File: src/rtl/cmul_sequencer_if.sv
// Port bundle for the complex-multiply sequencer: the sample/twiddle input
// handshake, the serial multiplier link and the result handshake.
//
// Handshake rules: a transfer happens on a rising edge where valid && ready
// are both high. A producer holds valid and its payload stable until that
// edge. A consumer may raise or drop ready freely. mul_start and mul_done
// are single-cycle strobes with no ready; mul_p is meaningful only while
// mul_done is high.
interface cmul_sequencer_if;
  // sample/twiddle input side
  logic                in_valid;
  logic                in_ready;
  logic signed [7:0]   a_re;
  logic signed [7:0]   a_im;
  logic signed [8:0]   w_re;
  logic signed [8:0]   w_im;
  // serial multiplier side
  logic                mul_start;
  logic signed [7:0]   mul_a;
  logic signed [8:0]   mul_b;
  logic                mul_done;
  logic signed [16:0]  mul_p;
  // result side
  logic                out_valid;
  logic                out_ready;
  logic signed [8:0]   y_re;
  logic signed [8:0]   y_im;

  // sequencer view
  modport master (
    input  in_valid, a_re, a_im, w_re, w_im, mul_done, mul_p, out_ready,
    output in_ready, mul_start, mul_a, mul_b, out_valid, y_re, y_im
  );

  // environment view (upstream source, multiplier, downstream sink)
  modport slave (
    output in_valid, a_re, a_im, w_re, w_im, mul_done, mul_p, out_ready,
    input  in_ready, mul_start, mul_a, mul_b, out_valid, y_re, y_im
  );
endinterface

File: src/rtl/cmul_sequencer.sv
// Complex-multiply sequencer. Computes y = a * w on a shared serial
// multiplier as four real partial products, then rounds (half toward +inf)
// and saturates each component to OUT_W bits.
//
// Product order: k0 a_re*w_re (+re), k1 a_im*w_im (-re),
//                k2 a_re*w_im (+im), k3 a_im*w_re (+im).
module cmul_sequencer #(
  parameter int ACC_W = 18,
  parameter int OUT_W = 9,
  parameter int FRAC  = 7
) (
  input  logic                 clk,
  input  logic                 reset_n,
  cmul_sequencer_if.master     bus,
  output logic [1:0]           dbg_state
);

  typedef enum logic [1:0] {
    IDLE  = 2'd0,
    ISSUE = 2'd1,
    WAIT  = 2'd2,
    OUT   = 2'd3
  } state_t;

  localparam int HALF_I = 1 << (FRAC - 1);
  localparam int MAX_I  = (1 << (OUT_W - 1)) - 1;
  localparam int MIN_I  = -(1 << (OUT_W - 1));
  localparam logic signed [ACC_W:0] HALF  = HALF_I[ACC_W:0];
  localparam logic signed [ACC_W:0] MAX_Y = MAX_I[ACC_W:0];
  localparam logic signed [ACC_W:0] MIN_Y = MIN_I[ACC_W:0];

  state_t                    state_q, state_d;
  logic [1:0]                k_q, k_d;
  logic signed [7:0]         a_re_q, a_re_d, a_im_q, a_im_d;
  logic signed [8:0]         w_re_q, w_re_d, w_im_q, w_im_d;
  logic signed [ACC_W-1:0]   acc_re_q, acc_re_d, acc_im_q, acc_im_d;
  logic signed [7:0]         mul_a_q, mul_a_d;
  logic signed [8:0]         mul_b_q, mul_b_d;
  logic signed [OUT_W-1:0]   y_re_q, y_re_d, y_im_q, y_im_d;
  logic                      in_ready_q, in_ready_d;
  logic signed [ACC_W-1:0]   p_ext;

  // Round half toward +inf, arithmetic shift, clamp to the OUT_W range.
  function automatic logic signed [OUT_W-1:0] round_sat(input logic signed [ACC_W-1:0] acc);
    logic signed [ACC_W:0] biased;
    logic signed [ACC_W:0] shifted;
    biased  = {acc[ACC_W-1], acc} + HALF;
    shifted = biased >>> FRAC;
    if (shifted > MAX_Y) begin
      shifted = MAX_Y;
    end else if (shifted < MIN_Y) begin
      shifted = MIN_Y;
    end
    return shifted[OUT_W-1:0];
  endfunction

  // State, operand, accumulator and result registers.
  always_ff @(posedge clk or negedge reset_n) begin
    if (!reset_n) begin
      state_q    <= IDLE;
      k_q        <= 2'd0;
      a_re_q     <= '0;
      a_im_q     <= '0;
      w_re_q     <= '0;
      w_im_q     <= '0;
      acc_re_q   <= '0;
      acc_im_q   <= '0;
      mul_a_q    <= '0;
      mul_b_q    <= '0;
      y_re_q     <= '0;
      y_im_q     <= '0;
      in_ready_q <= 1'b0;
    end else begin
      state_q    <= state_d;
      k_q        <= k_d;
      a_re_q     <= a_re_d;
      a_im_q     <= a_im_d;
      w_re_q     <= w_re_d;
      w_im_q     <= w_im_d;
      acc_re_q   <= acc_re_d;
      acc_im_q   <= acc_im_d;
      mul_a_q    <= mul_a_d;
      mul_b_q    <= mul_b_d;
      y_re_q     <= y_re_d;
      y_im_q     <= y_im_d;
      in_ready_q <= in_ready_d;
    end
  end

  // Next-state, operand sequencing, accumulation and result capture.
  always_comb begin
    state_d  = state_q;
    k_d      = k_q;
    a_re_d   = a_re_q;
    a_im_d   = a_im_q;
    w_re_d   = w_re_q;
    w_im_d   = w_im_q;
    acc_re_d = acc_re_q;
    acc_im_d = acc_im_q;
    mul_a_d  = mul_a_q;
    mul_b_d  = mul_b_q;
    y_re_d   = y_re_q;
    y_im_d   = y_im_q;
    p_ext    = {{(ACC_W-17){bus.mul_p[16]}}, bus.mul_p};

    case (state_q)
      IDLE: begin
        // in_ready_q gates acceptance so the first cycle after reset is closed.
        if (bus.in_valid && in_ready_q) begin
          a_re_d   = bus.a_re;
          a_im_d   = bus.a_im;
          w_re_d   = bus.w_re;
          w_im_d   = bus.w_im;
          acc_re_d = '0;
          acc_im_d = '0;
          k_d      = 2'd0;
          mul_a_d  = bus.a_re;
          mul_b_d  = bus.w_re;
          state_d  = ISSUE;
        end
      end
      ISSUE: begin
        state_d = WAIT;
      end
      WAIT: begin
        if (bus.mul_done) begin
          case (k_q)
            2'd0:    acc_re_d = acc_re_q + p_ext;
            2'd1:    acc_re_d = acc_re_q - p_ext;
            default: acc_im_d = acc_im_q + p_ext;
          endcase
          if (k_q != 2'd3) begin
            k_d     = k_q + 2'd1;
            state_d = ISSUE;
            // Load operands for the next product so they are stable at its strobe.
            case (k_q)
              2'd0: begin
                mul_a_d = a_im_q;
                mul_b_d = w_im_q;
              end
              2'd1: begin
                mul_a_d = a_re_q;
                mul_b_d = w_im_q;
              end
              default: begin
                mul_a_d = a_im_q;
                mul_b_d = w_re_q;
              end
            endcase
          end else begin
            y_re_d  = round_sat(acc_re_d);
            y_im_d  = round_sat(acc_im_d);
            state_d = OUT;
          end
        end
      end
      OUT: begin
        if (bus.out_ready) begin
          state_d = IDLE;
        end
      end
      default: begin
        state_d = IDLE;
      end
    endcase

    in_ready_d = (state_d == IDLE);
  end

  assign bus.in_ready  = in_ready_q;
  assign bus.mul_start = (state_q == ISSUE);
  assign bus.mul_a     = mul_a_q;
  assign bus.mul_b     = mul_b_q;
  assign bus.out_valid = (state_q == OUT);
  assign bus.y_re      = y_re_q;
  assign bus.y_im      = y_im_q;
  assign dbg_state     = state_q;

endmodule

File: src/flat_wrapper.sv
// flat-port wrapper written by rule: the top's interface ports become plain ports
module cmul_sequencer_flat 
#(
  parameter int ACC_W = 18,
  parameter int OUT_W = 9,
  parameter int FRAC  = 7
)
  (clk, reset_n, dbg_state, bus_in_valid, bus_a_re, bus_a_im, bus_w_re, bus_w_im, bus_mul_done, bus_mul_p, bus_out_ready, bus_in_ready, bus_mul_start, bus_mul_a, bus_mul_b, bus_out_valid, bus_y_re, bus_y_im);
  cmul_sequencer_if bus_i ();
  input  logic clk;
  input  logic reset_n;
  output logic [1:0] dbg_state;
  input wire logic [$bits(bus_i.in_valid)-1:0] bus_in_valid;
  input wire logic [$bits(bus_i.a_re)-1:0] bus_a_re;
  input wire logic [$bits(bus_i.a_im)-1:0] bus_a_im;
  input wire logic [$bits(bus_i.w_re)-1:0] bus_w_re;
  input wire logic [$bits(bus_i.w_im)-1:0] bus_w_im;
  input wire logic [$bits(bus_i.mul_done)-1:0] bus_mul_done;
  input wire logic [$bits(bus_i.mul_p)-1:0] bus_mul_p;
  input wire logic [$bits(bus_i.out_ready)-1:0] bus_out_ready;
  output wire logic [$bits(bus_i.in_ready)-1:0] bus_in_ready;
  output wire logic [$bits(bus_i.mul_start)-1:0] bus_mul_start;
  output wire logic [$bits(bus_i.mul_a)-1:0] bus_mul_a;
  output wire logic [$bits(bus_i.mul_b)-1:0] bus_mul_b;
  output wire logic [$bits(bus_i.out_valid)-1:0] bus_out_valid;
  output wire logic [$bits(bus_i.y_re)-1:0] bus_y_re;
  output wire logic [$bits(bus_i.y_im)-1:0] bus_y_im;
  assign bus_i.in_valid = bus_in_valid;
  assign bus_i.a_re = bus_a_re;
  assign bus_i.a_im = bus_a_im;
  assign bus_i.w_re = bus_w_re;
  assign bus_i.w_im = bus_w_im;
  assign bus_i.mul_done = bus_mul_done;
  assign bus_i.mul_p = bus_mul_p;
  assign bus_i.out_ready = bus_out_ready;
  assign bus_in_ready = bus_i.in_ready;
  assign bus_mul_start = bus_i.mul_start;
  assign bus_mul_a = bus_i.mul_a;
  assign bus_mul_b = bus_i.mul_b;
  assign bus_out_valid = bus_i.out_valid;
  assign bus_y_re = bus_i.y_re;
  assign bus_y_im = bus_i.y_im;
  cmul_sequencer #(.ACC_W(ACC_W), .OUT_W(OUT_W), .FRAC(FRAC)) u_core (.clk(clk), .reset_n(reset_n), .bus(bus_i), .dbg_state(dbg_state));
endmodule
File: config.mk
export PLATFORM = ihp-sg13g2
export DESIGN_NAME = cmul_sequencer_flat
export DESIGN_NICKNAME = d
export VERILOG_FILES = /design/src/rtl/cmul_sequencer_if.sv /design/src/rtl/cmul_sequencer.sv /design/src/flat_wrapper.sv
export SDC_FILE = /design/constraint.sdc
export NUM_CORES = 1
export LEC_CHECK = 0
export ABC_AREA = 0
export BUFFER_PORTS_ARGS = -buffer_cell sg13g2_buf_2
export CORE_MARGIN = 20
export CORE_UTILIZATION = 44
export CTS_CLUSTER_DIAMETER = 150
export DETAILED_ROUTE_END_ITERATION = 6
export GPL_ROUTABILITY_DRIVEN = 0
export PLACE_DENSITY_LB_ADDON = 0.05
export SYNTH_ARGS = -nofsm -noshare
export SYNTH_HDL_FRONTEND = slang
export SYNTH_SLANG_ARGS = --single-unit
File: constraint.sdc
create_clock -name clk -period 3.3 [get_ports clk]
set_clock_uncertainty 0.05 [all_clocks]
set_input_delay 0.33 -clock clk [delete_from_list [all_inputs] [get_ports clk]]
set_output_delay 0.33 -clock clk [all_outputs]
set_load 0.01 [all_outputs]
==> results of run 1 <==
-- metrics by stage --
stage	instances	instance area (sq um)
2_1_floorplan	1258	17300
3_3_place_gp	1367	17900
3_5_place_dp	1367	17900
4_1_cts	1386	18600
5_1_grt	1390	18700
6_report	1390	18700
-- report_power, final --
part,switching [mW],internal (mW),total (mW)
combinational,2.26,1.63,3.89
sequential,0.304,2.62,2.92
clock,0.411,0.728,1.14
-- registers in the layout, indices dropped and copies added (netlist names), 8 cells and up --
| register | cells |
|---|---|
| u_core.bus.y_im | 9 |
| u_core.a_im_q | 8 |
| u_core.w_im_q | 9 |
| u_core.bus.y_re | 9 |
| u_core.bus.mul_b | 9 |
| u_core.bus.mul_a | 8 |
| u_core.acc_re_q | 18 |
| u_core.a_re_q | 8 |
| u_core.acc_im_q | 18 |
| u_core.w_re_q | 9 |
-- what timing repair did --
action,CTS,global route
setup endpoints to repair,0,9
setup buffers,0,4
resized for setup,0,1
hold endpoints to repair,0,0
-- synth_stat cells, drive strengths merged (2+ instances only) --
| cell | count |
|---|---|
| buf | 128 |
| o21ai | 111 |
| dfrbpq | 110 |
| nand2 | 108 |
| nor2 | 104 |
| a21oi | 83 |
| mux2 | 79 |
| inv | 68 |
| xnor2 | 59 |
| a22oi | 52 |
| nor3 | 51 |
| a21o | 47 |
| nand3 | 43 |
| and2 | 39 |
| a221oi | 35 |
| nand4 | 26 |
| nand2b | 20 |
| nor4 | 20 |
| nor2b | 15 |
| xor2 | 13 |
| or2 | 12 |
| and3 | 11 |
| or3 | 8 |
| or4 | 8 |
| and4 | 5 |
| nand3b | 2 |
-- final cells by class --
type | instances | area (sq um)
multi-input cells | 951 | 10200
repair buffers | 242 | 1980
inverters | 68 | 377
flip-flops and latches | 110 | 5390
fillers | 2356 | 19500
clock inverters | 2 | 10.9
clock buffers | 17 | 749
-- critical path, cell delays in order (launching register included) --
cell             delay [ps]
sg13g2_dfrbpq_1         230
sg13g2_nand2b_1         170
sg13g2_buf_2            130
sg13g2_buf_4            110
sg13g2_buf_2            140
sg13g2_nand3_1          100
sg13g2_a21o_1           140
sg13g2_a22oi_1          230
sg13g2_nor3_1           110
sg13g2_nor4_2           200
sg13g2_a21oi_2          120
sg13g2_a221oi_1         240
sg13g2_mux2_2           240
sg13g2_xnor2_1          160
sg13g2_nand4_1          120
sg13g2_buf_1            160
sg13g2_a21o_1           140
sg13g2_a22oi_1           70
-- cells in the final DEF, fill, tap and decap left out, types with 13 or more instances in the layout --
cell / n
sg13g2_a21o_1: 47
sg13g2_a21oi_1: 78
sg13g2_a221oi_1: 35
sg13g2_a22oi_1: 52
sg13g2_and2_1: 39
sg13g2_buf_1: 137
sg13g2_buf_16: 16
sg13g2_buf_2: 102
sg13g2_dfrbpq_1: 110
sg13g2_inv_1: 66
sg13g2_mux2_1: 75
sg13g2_nand2_1: 106
sg13g2_nand2b_1: 20
sg13g2_nand3_1: 43
sg13g2_nand4_1: 26
sg13g2_nor2_1: 103
sg13g2_nor2b_1: 14
sg13g2_nor3_1: 51
sg13g2_nor4_1: 15
sg13g2_o21ai_1: 111
sg13g2_xnor2_1: 59
sg13g2_xor2_1: 13
-- cell families after synthesis --
group	count (synthesis)	synth area share, %
AOI/OAI and AO/OA	328	20.0
xor gates and xnor gates	72	6.04
buffers and inverters	197	10.3
DFF	110	31.1
muxes	79	8.32
and+or+nand+nor	472	24.3
-- routing by layer --
| metal | GRT usage, % | part of all wire [%] |
|---|---|---|
| Metal5 | 0 | 0 |
| Metal3 | 16.3 | 48 |
| Metal2 | 21.6 | 49 |
| Metal4 | 0.0608 | 2.5 |
-- worst max path at each step --
stage	start	end	cells past startpoint
after floorplan	bus_mul_p[0]	u_core.bus.y_re[0]	18
after global routing	u_core.k_q[0]	u_core.bus.y_re[7]	16
final	u_core.k_q[1]	u_core.bus.y_re[3]	17
after CTS	u_core.k_q[1]	u_core.bus.y_re[3]	16
after global placement	bus_mul_p[4]	u_core.bus.y_im[1]	16
after detailed placement	bus_mul_p[4]	u_core.bus.y_im[1]	16
==> summary by stage, run 1 <==
Outcome
The run finished, with violations left. The final reports fail on fanout limit.

Setup path
STA classifies the critical path endpoint as a flip-flop. At the worst endpoint, the arrival time is 3120 ps. The capturing point of the worst reg2reg path is u_core.bus.y_re[3]. The maximum fanout count along the critical path is 8.

The type of the worst setup path is flip-flop to flip-flop. STA classifies the critical path startpoint as a flip-flop. The reg-to-reg setup timing slack is 290 ps. At the worst endpoint, the required time is 3410 ps. For the worst flop-to-flop path, the logic depth is 17.

The worst flop-to-flop path startpoint is u_core.k_q[1].

Worst hold path
The type of the tightest min-delay check is input pin to flip-flop. Counting instances, the worst hold path has a depth of 2. The destination of the worst hold path is u_core.dbg_state[0]. The launch instance of the worst min-delay path is bus_out_ready.

Global route
In the global route stage, overall resource usage came out at 9.36%. The first global-routing pass estimated 63.1 mm of wire. Entering global routing, the biggest net connects 17 pins. The via count of the first global-routing pass is between 9,000 and 10,000.

For this run the aggregate overflow at the end of global routing stands at 0. The number of antenna violations at the first check in global routing was 0.

Power and ir drop
Across the VDD grid, the largest voltage drop is 19.1 mV. The analysis attributes to cell leakage a power of 1290 nW. After layout, the design draws a total of approximately 8 mW. For this design the ratio of total power to cell area is approximately 430 nW/um^2.

Clock tree
The TritonCTS clock tree is built. The maximum level of the CTS H-tree is 4. The count of hold-fix buffers inserted at cts is 0. In this run the clock root is driven by a sg13g2_buf_8. The maximum buffer depth of the clock tree is 2. The total clock buffers created by CTS is 17. For the worst-skew pair, the clock arrives at the later sink with an insertion delay of 310 ps. The CTS clock-pin slew for the worst setup and hold paths is 30 ps. Clock tree synthesis found a total of 110 sinks.

Floorplan
The number of top-level pins is 96. After floorplanning, the core was divided into 51 placement rows. The x dimension of the die is 238 microns. The core region is 38,100 sq um. The height of the die is between 200 and 250 microns. The effective utilization at floorplan is 45.4%.

The tap cell instance count is 0. The die covers 56,800 sq um.

Synthesis
After synthesis, the largest area contributor takes up 31.1% of total cell area. The synthesized netlist net count is 1,314. The post-synthesis instance area is 17,300 sq um. The share of the Yosys chip area taken by registers is a little under a third. The main flop type after synthesis is sg13g2_dfrbpq_1.

After synthesis the netlist holds a flip-flop and latch count of 110. The number of distinct library cell variants in the gate-level netlist after synthesis is 41. Dividing the synthesized area by the synthesized cell count gives 13.8 sq um. The number of warnings reported in the yosys synthesis log is 1.

By area the synthesized netlist is led by sg13g2_dfrbpq_1 (31%), sg13g2_mux2_1 (7.9%), sg13g2_o21ai_1 (5.8%). The dominant cell type by area after synthesis is sg13g2_dfrbpq_1. Synthesis produced around 1,300 cells.

Place
Timing analysis after detailed placement gives a worst setup slack of -8.85 ps. The half-perimeter wire length after detailed placement is ~32 mm. Port buffering added 95 buffers.

STA
The number of failing hold endpoints at the final stage is 0. The minimum period implied by the final worst setup slack is 3010 ps. Setup violations remaining at the end of the flow were counted as 0. The upper clock frequency limit is between 300 and 400 MHz.

The final-report max-slew violation count came to 0. Hold is met by 142 ps. The share of the cycle needed by the critical path after routing is 91.2%. Setup repair after global routing left no endpoint under its margin.

The post-layout worst setup margin is 289 ps. In this run the tightest slew margin relative to its limit is about four fifths. The total negative setup slack is 0 ps.

The number of max-fanout violations in the final report is 1. For the pin with the worst max-slew slack, the measured transition is 457 ps.

Route
The number of iterations in the first detailed-routing pass is 4. The number of antenna-violating nets in the routed design is 0. Summing over every cut layer, the via total after detailed routing is 9,279. The detailed router finished its first iteration with 458 violations. In the routed design, unresolved DRC markers number 0.

The total wire length after detailed routing is around 40 mm. The Metal2 routed wirelength after detailed routing is roughly 20 mm. The wire length on Metal3 is 19.6 mm.

Using the TritonRoute via totals, the vias-per-cell ratio works out to 6.68. The mean routed wirelength per cell is 29.1 microns. After detailed routing, the Metal4 layer carries just over 1 mm of wire.

Run
The number of max-cap violations is 0.

Cells and area
The layout-stage area growth over the synthesis result is 7.79%. The final layout net count is approximately 1,400. Cells fill between 40 and 50% of the core in the end. 0 antenna diodes ended up in the layout. The fraction of final layout cells sized beyond drive strength 1 is 10.9%.
Note: power is estimated with default switching activity, not from simulation.
==> run 2: changes to the inputs <==
Settings changed: CORE_MARGIN 20 to not set, CORE_UTILIZATION 44 to 62.
==> run 2 against run 1 <==
  * The run still ends with fanout limit unresolved
  * Worst setup slack worse by 33 ps
  * Die area down 28%
  * Cell count down 0.36%
  * Final area down 0.29%
  * Maximum frequency down 1.1%
  * Global-route usage up 2.5 points
  * Via count up 0.16%
  * Non-clock buffer count down 5
  * Sequential cell count unchanged
  * Hold slack worse by 12 ps
  * Count of clock-buffer cells in the layout unchanged
  * Critical endpoint is now u_core.bus.y_re[1]
  * Largest power group unchanged
==> summary by stage, run 2 (same netlist as run 1, synthesis figures left out) <==
STA
The total negative setup slack is 0 ps. The number of failing hold endpoints at the final stage came to 0. Measured against its own limit, the worst slew margin works out to a little over four fifths. The count of endpoints failing setup in the final report is 0.

Based on the critical path, the design can be clocked at up to 329 MHz. The number of max-fanout violations in the final report came to 1. Subtracting the final worst setup slack from the clock period gives 3040 ps. The final-report max-slew violation count is 0. The share of the cycle needed by the critical path after routing is 92.2%. The pin slew with the least headroom to its limit is 384 ps. Setup repair after global routing left no endpoint under its margin.

Run
The number of max-cap violations is 0.

Setup path
The maximum fanout count along the critical path is 8. The worst register-to-register path ends at u_core.bus.y_re[1]. The slowest cell on the critical path is sg13g2_dfrbpq_1. The critical path is of the flip-flop to flip-flop type. The kind of start point of the critical path is a flip-flop. In this run the critical register-to-register path is launched from u_core.k_q[0]. For this run, the slowest stage of the critical path takes 260 ps. The critical path data arrival time is 3160 ps. For the worst flop-to-flop path, the logic depth is 18. Traced cell by cell, the critical path runs through nor2b_2, buf_2, buf_1, buf_2, buf_1, nor2_1, xnor2_1, nand4_1, or3_2, nand4_1, buf_4, xnor2_1, nor4_2, and2_2, nand4_1, buf_2, a21o_1, a22oi_1. The reg-to-reg setup timing slack is 260 ps. The worst endpoint required time is roughly 3400 ps. The kind of capture point of the worst setup path is a flip-flop.

Route
The pre-antenna-repair detailed-routing pass consisted of 5 iterations. Across all layers, the routed design uses between 9,000 and 10,000 vias. For this block, the initial DRC count from the detailed router was 643. Summed over all layers, the routed wires come to about 37 mm.

In the routed design, unresolved DRC markers number 0. Using the TritonRoute via totals, the vias-per-cell ratio works out to 6.71. The number of antenna-violating nets in the routed design is 0. After detailed routing, the average wire length per cell comes to 26.4 microns.

Cells and area
0 antenna diodes ended up in the layout. Once layout is done, the placed cells without fillers occupy 18,600 sq um. In the final layout, the registers with the most flip-flops are u_core.acc_im_q (18), u_core.acc_re_q (18).

After filler insertion, the fill cell instance count of the layout stands at 1,382. The final layout net count is 1,441. The library cells used most frequently in the layout, excluding fill and tap cells, are sg13g2_buf_1 (130), sg13g2_o21ai_1 (111), sg13g2_dfrbpq_1 (110).

The multi-input combinational cells in the finished layout cover a total of 10,200 sq um. The fraction of final layout cells sized beyond drive strength 1 is 11.1%. The library cell used most frequently in the layout, excluding fill and tap cells, is sg13g2_buf_1. The layout-stage area growth over the synthesis result is 7.47%. The area occupied by registers is approximately 5400 sq um.

Power and ir drop
VDD sags by at most ~6.0 mV. In this run the static leakage power is 627 nW. The total power per unit cell area is roughly 420 nW/um^2.

Floorplan
Pin placement for this block handled 96 I/O pins. The x dimension of the die is 202 microns. The floorplan die area is a little over 40,000 sq um.

Row generation in the floorplan step produced 43 rows. The height of the die is 202 microns. The tap cell instance count is 0. For this configuration, the core starts out at a cell density of between 60% and 70%. The standard cell core area is 27,100 sq um.

Clock tree
The insertion delay of the later-clocked pin in the worst-skew pair is 300 ps. The CTS clock-pin slew for the worst setup and hold paths is around 30 ps. CTS built an H-tree with a depth of 4. The master cell of the clock root buffer is sg13g2_buf_8. The total clock buffers created by CTS is 17. CTS saw 110 sinks. The count of hold-fix buffers inserted at cts is 0. TritonCTS built the clock tree. The maximum buffer depth of the clock tree is 2.

Worst hold path
The path with the worst hold slack has its endpoint at u_core.dbg_state[0]. The worst hold path belongs to the class input pin to flip-flop. The cell depth of the worst hold path is 2. The launch instance of the worst min-delay path is bus_out_ready.

Place
The count of input and output buffers is 95. The half-perimeter wire length after detailed placement is 29.1 mm. The instance area at placement is 17,700 sq um.

Global route
The number of antenna violations at the first check in global routing is 0. The via count of the first global-routing pass is 9,248. Global routing finished with a remaining overflow of 0. The wire length of the first global-routing pass is 58.3 mm. Entering global routing, the biggest net connects 17 pins. In the global route stage, overall resource usage came out at 11.9%.

Outcome
The final reports fail on fanout limit. The run finished, with violations left.
==> run 2: changes by cell type in the layout (fill, tap and decap cells not counted), sizes merged <==
cell | previous run | this run
buf | 259 | 254
==> run 2: layer usage <==
layer / global-route usage, % / wire length [microns] / vias up / share of wire (%)
Metal5: 0 / 4 / - / 0.011
Metal4: 0.119 / 1490 / 2 / 4.1
Metal3: 18.8 / 16500 / 271 / 45
Metal2: 29.8 / 18600 / 4285 / 51
Metal1: - / - / 4736 / -
==> run 2: final cells by class <==
cell class / instances / share of cell area, %
Clock buffer: 17 / 4.03
Clock inverter: 2 / 0.0585
Sequential cell: 110 / 29.0
Timing Repair Buffer: 237 / 10.3
Multi-Input combinational cell: 951 / 54.6
Inverter: 68 / 2.03
==> run 2: where the power goes <==
part | total (mW) | switching (mW) | internal, mW
logic | 3.85 | 2.22 | 1.64
registers | 2.92 | 0.306 | 2.62
clock network | 1.11 | 0.387 | 0.728
==> run 2: worst max-delay path: cells and delay by family, from the launching register on <==
kind            cells  cell delay (ps)
simple gates        8             1210
flops               1              260
compound gates      2              190
xor+xnor            2              340
buf+inv             6              860
==> run 2: worst max-delay path by stage <==
stage / depth (start not counted) / from / to / slack [ps]
6_report: 18 / u_core.k_q[0] / u_core.bus.y_re[1] / 260
5_1_grt: 18 / u_core.k_q[0] / u_core.bus.y_re[1] / 10
4_1_cts: 16 / u_core.k_q[0] / u_core.bus.y_re[4] / 140
3_5_place_dp: 16 / bus_mul_p[4] / u_core.bus.y_im[2] / 30
3_3_place_gp: 16 / bus_mul_p[4] / u_core.bus.y_im[2] / 100
2_1_floorplan: 18 / bus_mul_p[0] / u_core.bus.y_re[0] / 570
==> run 2: repair_timing <==
item / 4_1_cts / 5_1_grt
resized for setup: 0 / 5
setup buffers: 0 / 11
endpoints found under the setup margin: 0 / 9
==> run 2: through the flow <==
| stage | utilization [%] | instances | setup WS [ps] | hold slack [ps] | total power [mW] |
|---|---|---|---|---|---|
| 2_1_floorplan | - | 1258 | 572 | 213 | 5.78 |
| 3_3_place_gp | 65.5 | 1355 | 102 | 223 | 6.61 |
| 3_5_place_dp | 65.5 | 1355 | 34.7 | 233 | 6.69 |
| 4_1_cts | 68.3 | 1374 | 136 | 102 | 7.83 |
| 5_1_grt | 68.7 | 1385 | 14.2 | 102 | 8.40 |
| 6_report | 68.7 | 1385 | 256 | 130 | 7.89 |
==> run 3: changes to the inputs <==
Settings changed: REMOVE_ABC_BUFFERS set to 1.
==> run 3 against run 2 <==
  * The run still ends with fanout limit unresolved
  * Clock power about the same
  * Via count decreased by 1.4%
  * Global-route usage shrank 0.59 points
  * Critical path depth fell by 2
  * Sequential share of layout area increased by 0.23 points
  * Final area decreased by 0.79%
  * Utilization fell by 0.54 points
==> summary by stage, run 3 (same netlist as run 1, synthesis figures left out) <==
Outcome
The flow ran to the end, but the final reports show violations. The final reports fail on fanout limit.

Floorplan
The die covers 40,800 sq um. From bottom edge to top edge, the die measures 202 microns. 96 I/O pins were placed.

The standard cell core area is 27,100 sq um. Row generation in the floorplan step produced 43 rows. The x dimension of the die is approximately 200 microns.

The design received a total of 0 well taps at floorplan. The initial utilization of the core area, before any placement, comes to 64.0%.

Clock tree
The clock passes through at most 2 buffers. The clock net sink count is 110. The clock reaches the later pin of the worst-skew pair after 310 ps. The TritonCTS clock tree is built. The count of hold-fix buffers inserted at cts is 0. The total clock buffers created by CTS is 17. After clock tree synthesis, the clock-pin slew on the worst setup and hold paths is 30 ps.

The clock tree synthesis step divided the H-tree into 4 levels. Clock tree synthesis selected as its root buffer the cell sg13g2_buf_8.

Place
In this run, placement finished with an instance count of about 1,300. The setup slack at placement is 135 ps. The HPWL after detailed placement is 27.4 mm. The instance area at placement is 17,700 sq um. Buffers placed on the I/O ports in this run total 95.

STA
The count of endpoints failing setup in the final report is 0. The final-report max-slew violation count is 0. The post-layout worst setup margin is 198 ps.

The minimum period implied by the final worst setup slack is 3100 ps. For the pin with the worst max-slew slack, the measured transition is ~430 ps. Timing would allow up to 322 MHz. Setup repair after global routing left no endpoint under its margin. The number of max-fanout violations in the final report is 1. The number of failing hold endpoints at the final stage is 0. The share of the cycle needed by the critical path after routing is 94.0%. The headroom to the max-slew limit is 82.7%.

Cells and area
The post-route core utilization is 68.2%. Summing all multi-input logic gate instances after layout gives 10,100 sq um. The most common cell after layout, fill and taps aside is sg13g2_buf_1. The total inserted antenna cells is 0. The fraction of final layout cells sized beyond drive strength 1 is about a tenth.

The final layout contains ~1,400 nets. In the layout the commonest cells are sg13g2_buf_1 (120), sg13g2_o21ai_1 (111), sg13g2_dfrbpq_1 (110). The finished layout holds 1,367 standard cells, fillers aside.

Once layout is done, the placed cells without fillers occupy roughly 18,000 sq um. Relative to the synthesized area, the layout overhead comes to 6.62%. The area occupied by registers is between 5000 and 6000 sq um. The largest registers in the layout are u_core.acc_im_q (18), u_core.acc_re_q (18).

The final-layout fill cell count is 1,405.

Route
The mean routed wirelength per cell is 25.5 microns. The residual DRC count is 0. Once detail routing completed, the nets flagged for antenna violations numbered 0.

In this run the top signal layer used is Metal5. After detailed routing, the wire length on Metal2 is roughly 17 mm. The routed via count is around 9,000. The post-detailed-route via-to-cell ratio is ~6.7. Summed over all nets, wire length on Metal4 after detailed routing comes to 1.14 mm. Detailed routing placed a total of 16.4 mm of wire on Metal3. In this run, the number of DRC markers left after iteration 0 of detailed routing was between 600 and 700. The total wire length after detailed routing is around 35 mm. The number of iterations in the first detailed-routing pass is 5.

Power and ir drop
The post-route total power is approximately 7.7 mW. The clock share of power is 14.4%. The worst-case IR drop observed on VDD is 14.6 mV.

The internal power summed over all cells is 4.95 mW. The proportion of total power due to net switching is 36.1%. The sequential fraction of design power is 37.7%. Summed over all cells, the static leakage comes to 632 nW. Dividing total power by cell area gives a power density of ~420 nW/um^2. The share of total power in combinational logic is 47.9%. The switching power is ~2.8 mW.

Global route
The number of antenna violations at the first check in global routing came to 0. Entering global routing, the biggest net connects 17 pins. The residual overflow from global routing is 0. The via count of the first global-routing pass is 9,125. The first global-routing pass estimated 56.1 mm of wire. Across every metal layer, demand over resource in global routing totals approximately 11%.

Setup path
The kind of capture point of the worst setup path is a flip-flop. By startpoint and endpoint, the worst setup path is classified as flip-flop to flip-flop. For the worst setup path, the data required time is 3420 ps.

In this run the register-to-register setup slack is 200 ps. The critical path data arrival time is about 3200 ps. STA classifies the critical path startpoint as a flip-flop. The maximum fanout count along the critical path is 8.

Worst hold path
The tightest min-delay check is of the input pin to flip-flop type.

Run
The tool flagged a number of max-cap violations equal to 0.
==> run 3: cell types whose count changed in the layout (fill, tap and decap cells not counted) <==
cell,change
sg13g2_and2_2,-1
sg13g2_buf_2,-7
sg13g2_buf_1,-10
sg13g2_and2_1,+1
sg13g2_buf_4,-2
sg13g2_nor2_1,+1
sg13g2_nor2_2,-1
sg13g2_buf_8,+1
==> run 3: final timing paths <==
kind / start / endpoint / cells after the start
setup reg to reg: u_core.k_q[0] / u_core.bus.y_re[2] / 16
setup / recovery: u_core.k_q[0] / u_core.bus.y_re[2] / 16
hold / removal: bus_out_ready / u_core.dbg_state[0] / 2
max in group asynchronous: reset_n / u_core.w_im_q[1] / 5
min in group asynchronous: reset_n / u_core.bus.y_im[5] / 1
hold reg to reg: u_core.acc_im_q[16] / u_core.acc_im_q[16] / 2
==> run 3: metal layers <==
layer,global-route usage (%),vias up
Metal5,0,-
Metal2,26.8,4202
Metal1,-,4693
Metal3,19.0,263
Metal4,0.173,8
==> run 3: stage by stage <==
stage,hold WS (ps),TNS [ps]
6_report,139,0
3_5_place_dp,230,0
4_1_cts,108,0
3_3_place_gp,224,0
5_1_grt,110,0
2_1_floorplan,213,-18220
==> run 3: critical path, stage by stage (launching register included) <==
cell and delay, ps:
sg13g2_dfrbpq_1 230, sg13g2_nor2b_2 210, sg13g2_buf_1 210, sg13g2_buf_1 210, sg13g2_buf_1 170, sg13g2_buf_2 160
sg13g2_a21oi_1 80, sg13g2_xnor2_1 260, sg13g2_a22oi_1 180, sg13g2_and4_1 140, sg13g2_a221oi_1 210, sg13g2_mux2_2 250
sg13g2_xnor2_1 140, sg13g2_nand4_1 130, sg13g2_buf_1 160, sg13g2_a21o_1 130, sg13g2_a22oi_1 70
==> run 3: area by class of cell <==
cell class | instances | share of cell area (%)
Clock buffer | 17 | 4.06
Clock inverter | 2 | 0.0590
Inverter | 68 | 2.04
Multi-Input combinational cell | 951 | 55.0
Sequential cell | 110 | 29.2
Timing Repair Buffer | 219 | 9.66
==> run 3: power by group through the flow <==
stage	Sequential [mW]	Combinational [mW]	Clock, mW
after floorplan	2.95	2.59	0
after global placement	2.91	3.58	0
after detailed placement	2.93	3.62	0
after CTS	2.92	3.65	1.13
after global routing	2.97	4.09	1.18
final	2.92	3.71	1.12
==> run 3: timing repair <==
action,4_1_cts,5_1_grt
setup buffers,0,3
setup endpoints to repair,0,4
gates resized for setup,0,0
